===== config.mk =====
export PLATFORM = ihp-sg13g2
export DESIGN_NAME = shift_mult16_seq
export DESIGN_NICKNAME = d
export VERILOG_FILES = /design/src/rtl/shift_mult16_seq.sv
export SDC_FILE = /design/constraint.sdc
export NUM_CORES = 1
export LEC_CHECK = 0
export BUFFER_PORTS_ARGS = -buffer_cell sg13g2_buf_2
export CORE_MARGIN = 22
export CORE_UTILIZATION = 40
export DETAILED_ROUTE_END_ITERATION = 12
export MAX_ROUTING_LAYER = Metal4
export PLACE_DENSITY = 0.8
export RECOVER_POWER = 50
export SLEW_MARGIN = 20
export SYNTH_ARGS = -nofsm -noshare
export SYNTH_HDL_FRONTEND = slang
export SYNTH_SLANG_ARGS = --single-unit

===== constraint.sdc =====
create_clock -name clk -period 1.6 [get_ports clk]
set_input_delay 0.32 -clock clk [delete_from_list [all_inputs] [get_ports clk]]
set_output_delay 0.32 -clock clk [all_outputs]
set_load 0.02 [all_outputs]

===== src/rtl/shift_mult16_seq.sv =====
// shift_mult16_seq: posedge sequencer wrapped around a 16-bit serial shift
// multiplier whose datapath steps on negedge, one step per operand-b bit.
//
// Operation:
//   - Accepts an operand pair on an in_valid/in_ready handshake.
//   - Holds the operands on mult_a/mult_b and strobes mult_rst so the
//     multiplier loads.
//   - Releases mult_rst for exactly B_WIDTH cycles, then captures mult_y.
//   - Offers the captured result on an out_valid/out_ready handshake.
//
// Optional build macro: SHIFT_MULT16_SEQ_ZERO_SKIP_EN. When it is defined, an
// accepted pair with a zero operand goes straight to DONE with a zero result.
module shift_mult16_seq #(
    parameter int B_WIDTH = 8
) (
    input  logic               clk,
    input  logic               rst,
    input  logic               in_valid,
    output logic               in_ready,
    input  logic [15:0]        in_a,
    input  logic [B_WIDTH-1:0] in_b,
    output logic               mult_rst,
    output logic [15:0]        mult_a,
    output logic [B_WIDTH-1:0] mult_b,
    input  logic [15:0]        mult_y,
    output logic               out_valid,
    input  logic               out_ready,
    output logic [15:0]        out_y,
    output logic               busy
);

    // One extra bit of headroom so the counter never wraps inside RUN.
    localparam int CW = $clog2(B_WIDTH) + 1;
    localparam logic [CW-1:0] LAST_STEP = CW'(B_WIDTH - 1);

    typedef enum logic [1:0] {
        IDLE = 2'd0,
        LOAD = 2'd1,
        RUN  = 2'd2,
        DONE = 2'd3
    } state_t;

    state_t          state_reg;
    logic [CW-1:0]   count_reg;
    logic            accept;

`ifdef SHIFT_MULT16_SEQ_ZERO_SKIP_EN
    logic            zero_op;
    assign zero_op = (in_a == 16'd0) || (in_b == '0);
`endif

    // in_ready is the only combinational output: accept only while idle.
    assign in_ready = (state_reg == IDLE);
    assign accept   = in_valid && in_ready;

    // Sequencer: handshake, multiplier strobe, step counting and result capture.
    always_ff @(posedge clk or posedge rst) begin
        if (rst) begin
            state_reg <= IDLE;
            count_reg <= '0;
            mult_rst  <= 1'b1;
            mult_a    <= '0;
            mult_b    <= '0;
            out_y     <= '0;
            out_valid <= 1'b0;
            busy      <= 1'b0;
        end else begin
            case (state_reg)
                IDLE: begin
                    mult_rst <= 1'b1;
                    if (accept) begin
                        mult_a <= in_a;
                        mult_b <= in_b;
                        busy   <= 1'b1;
`ifdef SHIFT_MULT16_SEQ_ZERO_SKIP_EN
                        if (zero_op) begin
                            // Product is trivially zero; the multiplier stays cleared.
                            out_y     <= '0;
                            out_valid <= 1'b1;
                            state_reg <= DONE;
                        end else begin
                            state_reg <= LOAD;
                        end
`else
                        state_reg <= LOAD;
`endif
                    end
                end
                LOAD: begin
                    // The multiplier loaded mult_b on the negedge inside this cycle.
                    mult_rst  <= 1'b0;
                    count_reg <= '0;
                    state_reg <= RUN;
                end
                RUN: begin
                    count_reg <= count_reg + 1'b1;
                    if (count_reg == LAST_STEP) begin
                        // The last serial step completed on the preceding negedge.
                        out_y     <= mult_y;
                        out_valid <= 1'b1;
                        mult_rst  <= 1'b1;
                        state_reg <= DONE;
                    end
                end
                DONE: begin
                    if (out_ready) begin
                        out_valid <= 1'b0;
                        busy      <= 1'b0;
                        state_reg <= IDLE;
                    end
                end
                default: begin
                    state_reg <= IDLE;
                    mult_rst  <= 1'b1;
                    out_valid <= 1'b0;
                    busy      <= 1'b0;
                end
            endcase
        end
    end

endmodule


==> results.md <==
- Setup TNS: 0 ns
- Logic pwr share: 30.6%
- Final wirelength: 7.43 mm
- Final instance area: 0.00458 mm2
- Worst Setup Path Type: flip-flop to flip-flop
- Post-synthesis sequential area ratio: 66.9%
- Root Buffer: buf_4
- Final net count: 290
- Slowest cell on crit path: nor4_2
- Post-synth cell types: 21
- Clock power frac: 10.7%
- Core area: 0.00858 mm2
- Min cycle time layout: 1.34 ns
- Grt total ovfl: 0
- Post-CTS sizing: 0
- Synth Net Count: 180
- Syn avg cell area: 26.4 um2
- Delay-heaviest family, CP: simple AND/OR/NAND/NOR gates
- Initial antenna violation count: 0
- Area after DPL: 0.00444 mm2
- Final Skew: 0.00445 ns
- Clock Latency Late Sink: 0.23 ns
- Final worst slack: 0.264 ns
- Cts hold-fix bufs: 0
- Num CTS Buffers: 9
- TritonCTS clock tree: done
- Reg-to-reg setup timing slack: 0.26 ns
- Worst EP required: 1.72 ns
- CP endpoint kind: flip-flop
- GRT Total Usage: 7.52%
- Total iterations of the first detailed-routing run: 4
- Io pins: 88
- Startpoint Class: flip-flop
- Layout area overhead: 27.6%
- # diodes: 0
- Critical Path AT: 1.45 ns
- Final setup viols: 0
- Max-fanout violation count: 0
- Starting density of the core: 41.8%
- Reg power frac: 58.7%
- Die ar.: 0.0192 mm2
- Internal power: 0.00336 W
- P_leak: 277 nW
- Worst vdd ir: 5440 uV
- R2R Path Start: count_reg[0]$_DFFE_PP0P_
- Crit-path cells: nand3_1, nor4_2, buf_2, mux2_2
- Commonest non-fill, non-tap cell in the layout: buf_2
- Max clock buf depth: 2
- NetSw: 0.00119 W
- Setup Buffers After CTS: 0
- Slew @ Worst Pin: 0.400 ns
- Gpl congestion: 0.680
- Final Cycle Share: 83.5%
- Max Cap Viol: 0
- Flops & latches, synth: 49
- Status: complete, no violations
- Switching portion of total power: 26.2%
- Final Hold Slack: 0.278 ns
- Vias in the first global route: 1499
- Pre-CTS setup slack: 0.279 ns
- Via density: 5.33
- Regs by FF count: mult_a (16), out_y (16), mult_b (8)
- Synthesized cell area: 0.00359 mm2
- Drt wl/cell: 29.6 um
- Largest net degree at the start of global routing: 9
- R2R cell count: 4
- Dpl hpwl: 6.20 mm
- Unrepaired setup endpoints after global routing: false
- Fmax achieved: 749 MHz
- Clock Sinks: 49
- CP max stage delay: 0.37 ns
- Worst slew margin: 84.0%
- Worst hold endpoint: mult_a[14]$_DFFE_PP0P_
- Vias: 1339
- Row cnt: 24
- Hold-critical path depth: 2
- Worst Path Buf+Inv: 1
- Starting DRT DRC Count: 76
- Synth Warn #: 1
- Slew Limit Fails: 0
- First-pass GRT wire length: 10.9 mm
- Worst r2r dst: out_y[14]$_DFFE_PP0P_
- Power Density: 995 mW/mm2
- Routed Antenna Nets: 0
- Commonest cells after routing, fill and taps aside: buf_2, dfrbpq_1, mux2_1
- Worst Path Max Fanout: 7
- Hold Vio Cnt, Final: 0
- Drt drc: 0
- Worst Hold Launch: in_a[14]
- Chip width: 139 um
- Hold WC Path Type: input port to flip-flop
- Synthesized instance count: 136
- Die height: 139 um
- PortBufs: 87
- # Taps: 0
- Share of cells above drive strength 1: 35.1%
- H-tree depth: 3
- Clock transition at path regs: 0.05 ns
-- cells in the mapped netlist --
master	instances	share of area, %
buf_8	1	0.66
nand2b_1	2	0.51
inv_1	5	0.76
and2_1	3	0.76
nor4_2	1	0.61
nor2_1	1	0.20
dfrbpq_1	49	67
buf_1	2	0.40
nor2b_1	3	0.76
a21oi_1	3	0.76
nand2_1	5	1.0
a21o_1	1	0.35
or4_2	1	0.46
o21ai_1	7	1.8
buf_2	2	0.51
buf_4	1	0.40
nand3b_1	1	0.35
a22oi_1	1	0.30
mux2_2	6	3.3
mux2_1	35	18
nand3_1	6	1.5
-- through the flow --
stage | util, % | total power, W | cells
final | 53.4 | 0.00456 | 251
after global routing | 53.4 | 0.00476 | 251
after global placement | 51.8 | 0.00412 | 235
after floorplan | - | 0.00355 | 136
after detailed placement | 51.8 | 0.00416 | 235
after CTS | 53.7 | 0.00465 | 251
-- worst register-to-register path, delay by kind of cell (launching register included) --
kind / cells / stage delay (ns)
AND/OR/NAND/NOR: 2 / 0.57
flip-flops: 1 / 0.23
buffers and inverters: 1 / 0.23
multiplexers: 1 / 0.20
-- routing by layer --
| metal | wire length, um | share of wire [%] | vias to the layer above | GRT usage (%) |
|---|---|---|---|---|
| Metal1 | - | - | 740 | - |
| Metal2 | 4540 | 61 | 592 | 14.9 |
| Metal3 | 2840 | 38 | 7 | 7.61 |
| Metal4 | 41 | 0.55 | 0 | 0 |
| Metal5 | 0 | 0 | - | - |
-- power by group through the flow --
| stage | combinational [W] | sequential, W | clock, W |
|---|---|---|---|
| finish | 0.00139 | 0.00268 | 0.000488 |
| global route | 0.00149 | 0.00273 | 0.000549 |
| CTS | 0.00146 | 0.00269 | 0.000501 |
| detailed placement | 0.00145 | 0.00271 | 0 |
| global placement | 0.00143 | 0.00270 | 0 |
| floorplan | 0.000593 | 0.00295 | 0 |
-- area by class of cell --
type	instances	area, um2
Timing Repair Buffer	105	891
Inverter	5	27.2
Clock inverter	7	38.1
Clock buffer	9	131
Fill cell	472	4000
Multi-Input combinational cell	76	1090
Sequential cell	49	2400
-- how the worst max path moves through the flow --
stage,cells after the start,start,slack [ns],endpoint
after floorplan,1,rst,0.22,busy$_DFFE_PP0P_
after global placement,4,count_reg[1]$_DFFE_PP0P_,0.34,out_y[14]$_DFFE_PP0P_
after detailed placement,4,count_reg[0]$_DFFE_PP0P_,0.28,out_y[14]$_DFFE_PP0P_
after CTS,4,count_reg[0]$_DFFE_PP0P_,0.25,out_y[14]$_DFFE_PP0P_
after global routing,4,count_reg[0]$_DFFE_PP0P_,0.15,out_y[0]$_DFFE_PP0P_
final,4,count_reg[0]$_DFFE_PP0P_,0.26,out_y[14]$_DFFE_PP0P_
-- cell families after synthesis --
kind of cell	count (synthesis)	share of synthesized area (%)
buf+inv	11	2.73
flops	49	66.9
compound gates	12	3.18
mux	41	21.0
simple gates	23	6.17
Power figures use the tool's default switching activity.
